==> src/rtl/fetch_pkg.sv <==
// Shared definitions for the instruction-fetch stage.
package fetch_pkg;

  typedef enum logic {
    RUN   = 1'b0,
    FAULT = 1'b1
  } fetch_state_e;

  localparam logic [31:0] DEFAULT_RESET_PC = 32'h0000_0000;
  localparam int unsigned PC_INCR          = 4;
  localparam logic [31:0] NOP_INST         = 32'h0000_0013;

endpackage

==> src/rtl/fetch_queue.sv <==
// Two-entry {pc, inst} FIFO between fetch and decode.
module fetch_queue #(
  parameter int PW = 32,
  parameter int IW = 32
) (
  input  logic          clk,
  input  logic          rst_n,
  input  logic          push_i,
  input  logic          pop_i,
  input  logic          flush_i,
  input  logic [PW-1:0] pc_i,
  input  logic [IW-1:0] inst_i,
  output logic [1:0]    count_o,
  output logic [PW-1:0] head_pc_o,
  output logic [IW-1:0] head_inst_o
);

  logic [1:0]    cnt_q, cnt_d;
  logic [PW-1:0] hpc_q, hpc_d;
  logic [IW-1:0] hin_q, hin_d;
  logic [PW-1:0] spc_q, spc_d;
  logic [IW-1:0] sin_q, sin_d;

  // Head is a register, so it keeps its last value once drained.
  always_comb begin
    cnt_d = cnt_q;
    hpc_d = hpc_q;
    hin_d = hin_q;
    spc_d = spc_q;
    sin_d = sin_q;
    if (flush_i) begin
      cnt_d = 2'd0;
    end else begin
      unique case (cnt_q)
        2'd0: begin
          if (push_i) begin
            hpc_d = pc_i;
            hin_d = inst_i;
            cnt_d = 2'd1;
          end
        end
        2'd1: begin
          if (push_i && pop_i) begin
            hpc_d = pc_i;
            hin_d = inst_i;
          end else if (push_i) begin
            spc_d = pc_i;
            sin_d = inst_i;
            cnt_d = 2'd2;
          end else if (pop_i) begin
            cnt_d = 2'd0;
          end
        end
        2'd2: begin
          if (pop_i) begin
            hpc_d = spc_q;
            hin_d = sin_q;
            if (push_i) begin
              spc_d = pc_i;
              sin_d = inst_i;
            end else begin
              cnt_d = 2'd1;
            end
          end
        end
        default: cnt_d = 2'd0;
      endcase
    end
  end

  always_ff @(posedge clk or negedge rst_n) begin
    if (!rst_n) begin
      cnt_q <= '0;
      hpc_q <= '0;
      hin_q <= '0;
      spc_q <= '0;
      sin_q <= '0;
    end else begin
      cnt_q <= cnt_d;
      hpc_q <= hpc_d;
      hin_q <= hin_d;
      spc_q <= spc_d;
      sin_q <= sin_d;
    end
  end

  assign count_o     = cnt_q;
  assign head_pc_o   = hpc_q;
  assign head_inst_o = hin_q;

endmodule

==> src/rtl/fetch_unit.sv <==
// Fetch stage: PC register, redirect/fault FSM and 2-deep fetch queue.
module fetch_unit
  import fetch_pkg::*;
#(
  parameter int PC_WIDTH_LENGTH   = 32,
  parameter int INST_WIDTH_LENGTH = 32,
  parameter logic [PC_WIDTH_LENGTH-1:0] RESET_PC =
    PC_WIDTH_LENGTH'(DEFAULT_RESET_PC)
) (
  input  logic                         clk,
  input  logic                         rst_n,
  output logic [PC_WIDTH_LENGTH-1:0]   imem_pc,
  input  logic [INST_WIDTH_LENGTH-1:0] imem_inst,
  input  logic                         redirect_valid,
  input  logic [PC_WIDTH_LENGTH-1:0]   redirect_pc,
  output logic                         if_valid,
  input  logic                         if_ready,
  output logic [PC_WIDTH_LENGTH-1:0]   if_pc,
  output logic [INST_WIDTH_LENGTH-1:0] if_inst,
  output logic                         if_fault,
  output logic [PC_WIDTH_LENGTH-1:0]   fault_pc
);

  fetch_state_e               state_q, state_d;
  logic [PC_WIDTH_LENGTH-1:0] pc_q, pc_d;
  logic [PC_WIDTH_LENGTH-1:0] fpc_q, fpc_d;
  logic [1:0]                 count;
  logic                       push, pop, aligned;

  assign aligned = (redirect_pc[1:0] == 2'b00);
  assign pop     = if_valid & if_ready & ~redirect_valid;
  assign push    = (state_q == RUN) & ~redirect_valid &
                   ((count < 2'd2) | pop);

  always_comb begin
    state_d = state_q;
    pc_d    = pc_q;
    fpc_d   = fpc_q;
    if (redirect_valid) begin
      if (aligned) begin
        pc_d    = redirect_pc;
        state_d = RUN;
      end else begin
        fpc_d   = redirect_pc;
        state_d = FAULT;
      end
    end else if (push) begin
      pc_d = pc_q + PC_WIDTH_LENGTH'(PC_INCR);
    end
  end

  always_ff @(posedge clk or negedge rst_n) begin
    if (!rst_n) begin
      state_q <= RUN;
      pc_q    <= RESET_PC;
      fpc_q   <= '0;
    end else begin
      state_q <= state_d;
      pc_q    <= pc_d;
      fpc_q   <= fpc_d;
    end
  end

  fetch_queue #(
    .PW (PC_WIDTH_LENGTH),
    .IW (INST_WIDTH_LENGTH)
  ) u_queue (
    .clk         (clk),
    .rst_n       (rst_n),
    .push_i      (push),
    .pop_i       (pop),
    .flush_i     (redirect_valid),
    .pc_i        (pc_q),
    .inst_i      (imem_inst),
    .count_o     (count),
    .head_pc_o   (if_pc),
    .head_inst_o (if_inst)
  );

  assign imem_pc  = pc_q;
  assign if_valid = (count != 2'd0);
  assign if_fault = (state_q == FAULT);
  assign fault_pc = fpc_q;

endmodule

==> config.mk <==
export PLATFORM = ihp-sg13g2
export DESIGN_NAME = fetch_unit
export DESIGN_NICKNAME = d
export VERILOG_FILES = /design/src/rtl/fetch_pkg.sv /design/src/rtl/fetch_queue.sv /design/src/rtl/fetch_unit.sv
export SDC_FILE = /design/constraint.sdc
export NUM_CORES = 1
export LEC_CHECK = 0
export BUFFER_PORTS_ARGS = -buffer_cell sg13g2_buf_4
export CAP_MARGIN = 30
export CORE_MARGIN = 17
export CORE_UTILIZATION = 45
export CTS_BUF_LIST = sg13g2_buf_8
export DETAILED_ROUTE_END_ITERATION = 10
export PLACE_DENSITY = 0.67
export SYNTH_ARGS = -nofsm -noshare
export SYNTH_HDL_FRONTEND = slang
export SYNTH_HIERARCHICAL = 1
export SYNTH_SLANG_ARGS = --single-unit
export TNS_END_PERCENT = 30
==> constraint.sdc <==
create_clock -name clk -period 1.3 [get_ports clk]
set_input_delay 0.065 -clock clk [delete_from_list [all_inputs] [get_ports clk]]
set_output_delay 0.065 -clock clk [all_outputs]
set_load 0.01 [all_outputs]
# After elaboration in Yosys (flattened, before gate mapping)
# Cells that the tools add are included.
# Widths: inputs -> output; s select.
[op_classes]
addsub = 1
magnitude_cmp = 1
eq_ne = 12
mux = 28
bitwise = 8
n_reduce_logical = 12
[ops]
columns = ["op", "n"]
rows = [
  ["$mux 32", 15],
  ["$pmux 32 s3", 2],
  ["$pmux 32 s2", 2],
  ["$add 32x3->32 const B", 1],
  ["$mux 2", 7],
  ["$reduce_and 5->1", 2],
  ["$ne 3x3->1 const B", 3],
  ["$ne 2x1->1 const B", 3],
  ["$pmux 2 s3", 1],
  ["$reduce_bool 2->1", 3],
  ["$and 1x1->1", 4],
  ["$logic_not 2->1", 2],
  ["$ne 2x2->1 const B", 2],
  ["$ne 4x3->1 const B", 1],
  ["$reduce_and 2->1", 2],
  ["$reduce_and 4->1", 1],
  ["$ne 3x2->1 const B", 1],
  ["$not 1->1", 3],
  ["$reduce_bool 3->1", 1],
  ["$eq 2x1->1 const B", 1],
  ["$eq 2x2->1 const B", 1],
  ["$lt 2x2->1 const B", 1],
  ["$logic_and 1x1->1", 1],
  ["$mux 1", 1],
  ["$or 1x1->1", 1],
]
[word_totals]
ff_bits = 195
output_inout_bits = 130
word_cells = 70

# Depth between registers and ports, before layout
# Gate-level depths: netlist (run 1).
[logic_depth]
word_depth = 9
ltp_mapped = 11
mapped_depth_nobuf = 6

# Hierarchy
# Netlist (run 1), hierarchy kept.
[modules_own_cells]
columns = ["module", "instances", "cells_per_inst", "area_per_inst_um2", "seq_area_each_um2"]
rows = [
  ["fetch_queue", 1, 366, 10683.1, 6368.5],
  ["fetch_unit", 1, 335, 5918.0, 3184.3],
]

# Worst setup path before layout (run 1)
# OpenSTA, ideal clock, no wires.
[synth_timing]
kind = "reg-to-reg"
start = "register pc_q[6] (netlist: imem_pc[6])"
end = "register pc_q[26] (netlist: imem_pc[26])"
arrival_time_ps = 1283
required_ps = 1161
path_slack_ps = -122
stages_incl_launch_ff = 7
n_path_buf = 1
cell_sequence = "dfrbpq_1 nand4_1 or4_2 buf_4 nor4_2 nand3_1 a221oi_1"
[synth_between]
elab_chain_cells = 3
[synth_lines]
columns = ["element", "line_no", "text"]
rows = [
  ["start: declaration", "fetch_unit.sv:25", "logic [PC_WIDTH_LENGTH-1:0] pc_q, pc_d;"],
  ["start signal: assignment", "fetch_unit.sv:59", "pc_q <= pc_d;"],
  ["$add 32x3->32", "fetch_unit.sv:48", "pc_d = pc_q + PC_WIDTH_LENGTH'(PC_INCR);"],
  ["$mux 32", "fetch_unit.sv:47", "end else if (push) begin"],
  ["$mux 32", "fetch_unit.sv:39", "if (redirect_valid) begin"],
]
# Every way passes these cells. The select of a mux whose other input is x is not followed.
# A chain may end at the register's enable or synchronous reset.

# Worst setup path in the final report (run 1)
[layout_timing]
start = "register pc_q[7] (netlist: imem_pc[7])"
end = "register pc_q[21] (netlist: imem_pc[21])"
# The elaborated chain is that of the path after synthesis.

==> results of run 1 <==
[worst max-delay path, stage by stage, from the launching register on]
cell and delay [ns]:
dfrbpq_2 0.18, nand4_1 0.12, buf_2 0.11, nor4_2 0.21, buf_1 0.15, nand4_1 0.15
nor4_1 0.14, a221oi_1 0.10
[through the flow]
step	hold WS [ns]	utilization (%)	std cells	area, um^2
3_5_place_dp	0.266	55.6	997	20100
3_3_place_gp	0.266	55.6	997	20100
2_1_floorplan	0.121	-	701	16600
6_report	0.0320	63.0	1131	22800
4_1_cts	0.00818	62.2	1123	22500
5_1_grt	0.00274	63.0	1131	22800
[power by group]
part,internal (uW),switching [uW]
Sequential,9910,531
Clock,2770,1690
Combinational,2100,1360
[cells by family after synthesis]
| group | count (synthesis) |
|---|---|
| and+or+nand+nor | 145 |
| AOI/OAI and AO/OA | 74 |
| muxes | 223 |
| DFF | 195 |
| buffers and inverters | 64 |
[sequential cells by signal, summed over array words and instances (netlist names)]
name and cells:
fault_pc 32, u_queue/count_o 2, u_queue/head_pc_o 32, if_fault 1
u_queue/spc_q 32, imem_pc 32, u_queue/head_inst_o 32, u_queue/sin_q 32
[cells in the mapped netlist (all sizes together)]
cell    instances  area share, %
or3             1          0.077
nand2          14           0.61
nand4          10           0.66
nand3          13           0.71
nor2b           4           0.24
and3            7           0.54
nor3           13           0.71
dfrbpq        195             58
nor4           13           0.98
or2             4           0.22
nand2b         12           0.69
a221oi          8           0.70
a22oi          16            1.0
nand3b          5           0.38
or4             1          0.098
inv            19           0.62
nor2           39            1.7
o21ai          34            1.9
buf            45            4.7
and4            2           0.17
and2            7           0.38
a21oi          13           0.71
a21o            3           0.23
mux2          223             24
[layout make-up]
| type | instances | area [um^2] |
|---|---|---|
| inverter | 19 | 107 |
| clock buffer | 49 | 1160 |
| sequential | 195 | 9560 |
| clock inverter | 5 | 27.2 |
| fill | 1665 | 13400 |
| multi-input combinational | 442 | 6210 |
| timing repair buffer | 421 | 5720 |
[worst max-delay path by stage]
stage / endpoint / start / slack, ns
floorplan: imem_pc[26] / imem_pc[5] / -0.08
global placement: u_queue/sin_q[25] / u_queue/count_o[1] / -0.007
detailed placement: u_queue/sin_q[25] / u_queue/count_o[1] / -0.10
CTS: u_queue/sin_q[12] / u_queue/count_o[1] / -0.04
global route: imem_pc[21] / imem_pc[6] / -0.06
finish: imem_pc[21] / imem_pc[7] / 0.003
[layer usage]
layer / up-vias / GRT usage (%) / wire (um) / share of wire [%]
Metal3: 184 / 14.9 / 16200 / 45
Metal4: 4 / 0.171 / 1140 / 3.2
Metal1: 3548 / - / - / -
Metal5: - / 0 / 22 / 0.061
Metal2: 3319 / 23.0 / 18900 / 52
[timing repair]
action,CTS,global route
hold buffers,65,0
gates cloned,0,0
endpoints found under the setup margin,113,128
pin swaps,6,9
hold endpoints to repair,84,0
gates resized for setup,13,21
setup buffers,7,8
==> results.py, run 1 <==
metrics = {
    "floorplan": {
        "io-pin-count": 198,
        "die_area_mm2": 0.0511,
        "die_y_um": 226,
        "num_tap_cells": 0,
        "rows": 50,
        "core_mm2": 0.0362,
        "fp.dieW_um": 226,
        "initial_core_util_pct": 45.9,
    },
    "placed_design": {
        "post-dp-hpwl_mm": 27.9,
        "portBuffers": 197,
        "place.gp.congestion": 0.562,
        "dp_slack_ns": -0.104,
    },
    "final_layout": {
        "syn_to_final_growth_pct": 37.3,
        "antennaDiodeCount": 0,
        "drive_gt1_share_pct": 28.7,
        "mostFrequentLayoutCell": "mux2_1",
        "fin_nets": 1196,
        "mostFrequentLayoutCells": "mux2_1 (219), buf_4 (199), dfrbpq_1 (190)",
    },
    "routing": {
        "postRouteAntennaNets": 0,
        "routed_wl_mm": 36.3,
        "vias": 7055,
        "avgRoutedWirePerCell_um": 32.1,
        "drc_errors": 0,
        "vias_per_cell": 6.24,
        "dr.pass1.iters": 4,
        "first_iter_violations": 387,
    },
    "timing": {
        "maxSlewHeadroom_pct": 80.9,
        "drv_fanout": 1,
        "fin_crit_ns": 1.30,
        "fin_crit_sh_pct": 99.7,
        "slew_violations": 0,
        "finalSetupTns_ns": 0,
        "hold_viol_final": 0,
        "finalSetupViolCount": 0,
        "setup_slack_ns": 0.00331,
        "rsz0062_at_grt": "true",
        "worstMarginPinSlew_ns": 0.479,
        "finClkSkew_ns": 0.00530,
        "fmax_ghz": 0.771,
    },
    "worst_setup_path": {
        "r2r_setup_slack_ns": 0.003,
        "rr_worst_depth": 7,
        "crit_path_end_kind": "flip-flop",
        "arrival_ns": 1.47,
        "timing.rr.start": "imem_pc[7]",
        "worstReg2RegEnd": "imem_pc[21]",
        "worstSetupPathType": "reg -> reg",
        "start_kind": "flip-flop",
        "cp_max_fo": 4,
        "crit_required_ns": 1.47,
    },
    "logic_synthesis": {
        "netlist_area_mm2": 0.0166,
        "netlist_instances": 701,
        "seq_area_frac_synth_pct": 57.5,
        "ys_ff_latch": 195,
        "synth.area.mux_share_pct": 24.4,
        "synth_cell_types": 33,
        "synth_compound_area_share_pct": 4.54,
        "synth-simple-area-share_pct": 8.20,
        "syn-num-nets": 769,
        "synth_comb_area_leader": "multiplexers",
        "yosys_warnings": 4,
        "synth_xor_area_share_pct": 0,
        "avgSynthCellArea_um2": 23.7,
    },
    "flow_run": {
        "cap_violations": 0,
    },
    "power": {
        "power.density_mw_per_mm2": 806,
        "total_power_uw": 18400,
        "ir_drop_uv": 8490,
        "power.leakage_uw": 1.06,
    },
    "grt": {
        "grt_max_degree": 17,
        "grtUsageTotal_pct": 9.32,
        "overflow": 0,
        "first_global_vias": 7558,
        "grt_pass1_wl_mm": 55.3,
        "grt_antenna_before_repair": 0,
    },
    "run_status": {
        "status": "complete, but fails checks",
        "violations": "fanout limit",
    },
    "clock_tree": {
        "numClockSinks": 195,
        "cts_buffer_depth": 3,
        "numCtsBuffers": 49,
        "cts_root_buffer": "buf_8",
        "htreeDepth": 5,
        "path_clk_slew_ns": 0.03,
        "insertion_delay_ns": 0.31,
        "cts_tree": "done",
    },
    "worst_hold_path": {
        "hold_class": "in -> async",
    },
}
(Power assumes the default switching activity.)
==> run 2, diff against run 1 <==
--- a/config.mk
+++ b/config.mk
@@ -6,11 +6,11 @@
 export NUM_CORES = 1
 export LEC_CHECK = 0
 export BUFFER_PORTS_ARGS = -buffer_cell sg13g2_buf_4
-export CAP_MARGIN = 30
+export CAP_MARGIN = 20
 export CORE_MARGIN = 17
 export CORE_UTILIZATION = 45
-export CTS_BUF_LIST = sg13g2_buf_8
 export DETAILED_ROUTE_END_ITERATION = 10
+export GPL_TIMING_DRIVEN = 1
 export PLACE_DENSITY = 0.67
 export SYNTH_ARGS = -nofsm -noshare
 export SYNTH_HDL_FRONTEND = slang
==> run 2 against run 1 <==
Net effect: the flow finishes with violations (fanout limit, setup timing); clock power up 24%; routed wire length up 0.50%; setup slack worse by 0.012 ns; cell count up 0.35%; worst hold slack better by 0.055 ns; critical endpoint is now u_queue/head_inst_o[27]; non-clock buffer count up 4; core utilization up 1.2 points; combinational power about the same; global-route usage about the same.
==> results.py, run 2 (synthesis results as in run 1) <==
metrics = {
    "timing": {
        "fin_crit_ns": 1.31,
        "hold_viol_final": 0,
        "drv_fanout": 1,
        "fmax_ghz": 0.764,
        "hold_ws_ns": 0.0873,
        "finalSetupViolCount": 7,
        "slew_violations": 0,
        "rsz0062_at_grt": "true",
        "maxSlewHeadroom_pct": 80.7,
        "setup_slack_ns": -0.00879,
        "worstMarginPinSlew_ns": 0.483,
        "finClkSkew_ns": 0.00511,
        "fin_crit_sh_pct": 101,
        "finalSetupTns_ns": -0.0314,
    },
    "worst_setup_path": {
        "rr_worst_depth": 8,
        "arrival_ns": 1.56,
        "cp_max_fo": 8,
        "worstReg2RegEnd": "u_queue/head_inst_o[27]",
        "crit_path_end_kind": "flip-flop",
        "worstSetupPathType": "reg -> reg",
        "start_kind": "flip-flop",
        "timing.rr.start": "if_fault",
        "crit_required_ns": 1.55,
        "r2r_setup_slack_ns": -0.009,
        "crit_path_start": "if_fault",
        "crit_end": "u_queue/head_inst_o[27]",
    },
    "final_layout": {
        "design_area_mm2": 0.0232,
        "mostFrequentLayoutCell": "mux2_1",
        "fin_nets": 1200,
        "fillCellCount": 1614,
        "syn_to_final_growth_pct": 39.9,
        "drive_gt1_share_pct": 28.6,
        "antennaDiodeCount": 0,
        "mostFrequentLayoutCells": "mux2_1 (219), buf_4 (199), dfrbpq_1 (190)",
        "fin_util_pct": 64.2,
    },
    "flow_run": {
        "cap_violations": 0,
    },
    "routing": {
        "dr.pass1.iters": 5,
        "avgRoutedWirePerCell_um": 32.1,
        "dr_wl_metal3_mm": 16.4,
        "vias_per_cell": 6.26,
        "routed_wl_mm": 36.4,
        "wl_metal4_mm": 1.01,
        "first_iter_violations": 396,
        "drc_errors": 0,
        "wl_metal2_mm": 19.0,
        "vias": 7109,
        "postRouteAntennaNets": 0,
    },
    "power": {
        "swShare_pct": 19.3,
        "pwr-share-clk_pct": 28.4,
        "seqPwrFrac_pct": 53.7,
        "p_sw_uw": 3750,
        "ir_drop_uv": 14300,
        "power.internal_uw": 15700,
        "comb_power_share_pct": 17.9,
        "power.density_mw_per_mm2": 837,
        "power.leakage_uw": 1.05,
    },
    "clock_tree": {
        "numCtsBuffers": 49,
        "insertion_delay_ns": 0.38,
        "cts_root_buffer": "buf_8",
        "cts_tree": "done",
        "cts_buffer_depth": 3,
        "path_clk_slew_ns": 0.03,
        "numClockSinks": 195,
        "htreeDepth": 5,
    },
    "grt": {
        "grt_antenna_before_repair": 0,
        "first_global_vias": 7607,
        "grt_max_degree": 17,
        "grt_pass1_wl_mm": 55.6,
        "grtUsageTotal_pct": 9.37,
        "overflow": 0,
    },
    "placed_design": {
        "portBuffers": 197,
        "placed_cell_area_mm2": 0.0201,
        "place.gp.congestion": 0.562,
        "post-dp-hpwl_mm": 27.9,
    },
    "floorplan": {
        "fp.dieW_um": 226,
        "core_mm2": 0.0362,
        "rows": 50,
        "num_tap_cells": 0,
        "io-pin-count": 198,
        "die_y_um": 226,
        "die_area_mm2": 0.0511,
        "initial_core_util_pct": 45.9,
    },
    "run_status": {
        "violations": "fanout limit, setup timing",
        "status": "complete, but fails checks",
    },
    "worst_hold_path": {
        "hold_class": "in -> reg",
    },
}
-- run 2: cell count changes in the layout (fill, tap and decap cells not counted), sizes merged --
| cell | delta |
|---|---|
| buf | +3 |
| dlygate4sd3 | +3 |
| inv | -2 |
-- run 2: repair_timing --
item / CTS / global route
gates resized for setup: 11 / 24
setup buffers: 8 / 8
pin swaps: 6 / 6
setup endpoints to repair: 113 / 128
hold buffers: 68 / 0
endpoints found under the hold margin: 131 / 0
-- run 2: power by group through the flow --
stage          Combinational, uW  Sequential (uW)  Clock [uW]
6_report                    3480            10400        5520
5_1_grt                     3740            10600        5840
4_1_cts                     3500            10500        5580
3_5_place_dp                3340            10500           0
3_3_place_gp                3280            10500           0
2_1_floorplan               1130            10600           0
-- run 2: critical path, cell delays in order (launching register included) --
cell      delay, ns
dfrbpq_1       0.17
nor2_1         0.08
and2_2         0.15
nor2b_2        0.13
a22oi_1        0.10
nor2_2         0.16
buf_8          0.15
buf_16         0.08
mux2_2         0.17
-- run 2: final cells by class --
class,instances,area (um^2),area share (%)
sequential,195,9560,41.2
timing repair buffer,425,5820,25.0
clock inverter,3,16.3,0.0703
multi-input combinational,442,6210,26.7
inverter,19,107,0.461
clock buffer,51,1520,6.54
-- run 2: worst min path at each step --
| stage | from | to | cells past startpoint | slack, ns |
|---|---|---|---|---|
| detailed placement | redirect_pc[16] | imem_pc[16] | 3 | 0.27 |
| finish | if_ready | imem_pc[21] | 4 | 0.09 |
| global route | if_ready | imem_pc[21] | 4 | 0.06 |
| CTS | if_ready | imem_pc[21] | 4 | 0.07 |
| floorplan | redirect_valid | u_queue/count_o[0] | 1 | 0.12 |
| global placement | redirect_pc[16] | imem_pc[16] | 3 | 0.27 |
-- run 2: layer usage --
| metal | track usage [%] | vias to the layer above | part of all wire [%] |
|---|---|---|---|
| Metal1 | - | 3558 | - |
| Metal2 | 23.0 | 3366 | 52 |
| Metal3 | 15.1 | 183 | 45 |
| Metal4 | 0.128 | 2 | 2.8 |
| Metal5 | 0 | - | 0.022 |
-- run 2: per-stage QoR --
step / cells / setup WS, ns / power [uW]
after global routing: 1135 / -0.0672 / 20100
after floorplan: 701 / -0.0833 / 11800
final: 1135 / -0.00879 / 19400
after detailed placement: 997 / -0.104 / 13800
after global placement: 997 / -0.00662 / 13700
after CTS: 1127 / -0.0234 / 19500
==> run 3, diff against run 2 <==
==> constraint.sdc (replaced) <==
create_clock -name clk -period 1.3 [get_ports clk]
set_input_delay 0.26 -clock clk [delete_from_list [all_inputs] [get_ports clk]]
set_output_delay 0.26 -clock clk [all_outputs]
set_load 0.01 [all_outputs]
==> run 3 against run 2 <==
Net effect: the flow finishes with violations (fanout limit); core utilization is 2.2 points lower; sequential share of layout area is 1.5 points higher; cell count is 4.5% lower; routed wire length is 2.6% lower; sequential power hardly changed; fmax is 1.1% higher; register-to-register slack hardly changed; power is 0.63% lower; critical path type unchanged.
==> results.py, run 3 (synthesis results as in run 1) <==
metrics = {
    "run_status": {
        "status": "complete, but fails checks",
        "violations": "fanout limit",
    },
    "worst_hold_path": {
        "hold_depth": 3,
        "hold_class": "in -> reg",
    },
    "timing": {
        "finClkSkew_ns": 0.00538,
        "drv_fanout": 1,
        "fin_crit_sh_pct": 99.6,
        "slew_violations": 0,
        "hold_ws_ns": 0.0768,
        "fin_crit_ns": 1.30,
        "hold_viol_final": 0,
        "fmax_ghz": 0.772,
        "maxSlewHeadroom_pct": 86.9,
        "rsz0062_at_grt": "true",
        "worstMarginPinSlew_ns": 0.328,
        "setup_slack_ns": 0.00489,
        "finalSetupViolCount": 0,
    },
    "floorplan": {
        "die_area_mm2": 0.0511,
        "fp.dieW_um": 226,
        "num_tap_cells": 0,
        "io-pin-count": 198,
        "core_mm2": 0.0362,
        "initial_core_util_pct": 45.9,
        "rows": 50,
        "die_y_um": 226,
    },
    "worst_setup_path": {
        "arrival_ns": 1.55,
        "crit_path_end_kind": "flip-flop",
        "rr_worst_depth": 8,
        "start_kind": "flip-flop",
        "crit_required_ns": 1.55,
        "cp_max_fo": 8,
        "worstSetupPathType": "reg -> reg",
    },
    "final_layout": {
        "fillCellCount": 1696,
        "syn_to_final_growth_pct": 35.2,
        "drive_gt1_share_pct": 32.1,
        "antennaDiodeCount": 0,
        "fin_nets": 1150,
        "design_area_mm2": 0.0224,
        "mostFrequentLayoutCells": "mux2_1 (219), buf_4 (208), dfrbpq_1 (190)",
        "mostFrequentLayoutCell": "mux2_1",
    },
    "placed_design": {
        "placed_cell_area_mm2": 0.0203,
        "post-dp-hpwl_mm": 28.1,
        "dp_slack_ns": -0.164,
        "portBuffers": 197,
        "place.gp.congestion": 0.568,
    },
    "routing": {
        "avgRoutedWirePerCell_um": 32.7,
        "routed_wl_mm": 35.5,
        "dr.pass1.iters": 4,
        "vias": 6821,
        "first_iter_violations": 364,
        "drc_errors": 0,
        "vias_per_cell": 6.29,
        "postRouteAntennaNets": 0,
    },
    "grt": {
        "grt_max_degree": 17,
        "grt_antenna_before_repair": 0,
        "grtUsageTotal_pct": 9.13,
        "overflow": 0,
        "first_global_vias": 7340,
        "grt_pass1_wl_mm": 54.0,
    },
    "power": {
        "power.density_mw_per_mm2": 861,
        "power.leakage_uw": 1.07,
        "ir_drop_uv": 14100,
        "total_power_uw": 19300,
    },
    "clock_tree": {
        "path_clk_slew_ns": 0.03,
        "cts_buffer_depth": 3,
        "hold_buffers": 0,
        "numCtsBuffers": 49,
        "insertion_delay_ns": 0.37,
        "cts_root_buffer": "buf_8",
        "cts_tree": "done",
        "numClockSinks": 195,
        "htreeDepth": 5,
    },
    "flow_run": {
        "cap_violations": 0,
    },
}
[run 3: area by class of cell]
| cell class | count | area (um^2) | area share [%] |
|---|---|---|---|
| clock buffer | 50 | 1510 | 6.74 |
| timing repair buffer | 375 | 5010 | 22.3 |
| sequential | 195 | 9560 | 42.6 |
| multi-input combinational | 442 | 6230 | 27.8 |
| clock inverter | 3 | 16.3 | 0.0728 |
| inverter | 19 | 116 | 0.517 |
[run 3: worst max-delay path, cell delays in order, from the launching register on]
cell and delay (ns):
dfrbpq_2 0.19, or2_1 0.09, and3_2 0.16, mux2_1 0.11, a22oi_1 0.07, nor2_2 0.16, buf_8 0.15, buf_16 0.09
mux2_2 0.17
[run 3: what timing repair did]
item / in CTS / in global routing
setup endpoints to repair: 115 / 141
cloned: 0 / 0
resized for setup: 6 / 38
setup buffers: 5 / 21
pin swaps: 7 / 6
[run 3: power by group]
group | internal (uW) | total (uW) | switching [uW]
Sequential | 9910 | 10500 | 554
Combinational | 2030 | 3360 | 1320
Clock | 3670 | 5500 | 1840
Total | 15600 | 19300 | 3710
[run 3: path summary, 6_finish.rpt]
| kind | startpoint | end | slack (ns) |
|---|---|---|---|
| setup / recovery | u_queue/count_o[1] | u_queue/head_inst_o[30] | 0.005 |
| hold / removal | redirect_pc[26] | imem_pc[26] | 0.08 |
| setup reg to reg | u_queue/count_o[1] | u_queue/head_inst_o[30] | 0.005 |
| hold reg to reg | fault_pc[30] | fault_pc[30] | 0.29 |
| max in group asynchronous | rst_n | u_queue/sin_q[15] | 0.71 |
| min in group asynchronous | rst_n | fault_pc[14] | 0.13 |
[run 3: metal layers]
metal | routed length [um] | track usage [%] | up-vias
Metal1 | - | - | 3461
Metal2 | 18400 | 22.4 | 3208
Metal3 | 16200 | 14.9 | 152
Metal4 | 882 | 0.0342 | 0
Metal5 | 0 | 0 | -
[run 3: metrics by stage]
step,util [%],TNS (ns),cells
after detailed placement,56.2,-17.26,1005
after global routing,62.0,-4.99,1084
after global placement,56.2,-10.31,1005
after floorplan,-,-2.64,701
final,62.0,0,1084
after CTS,60.6,-0.0315,1063
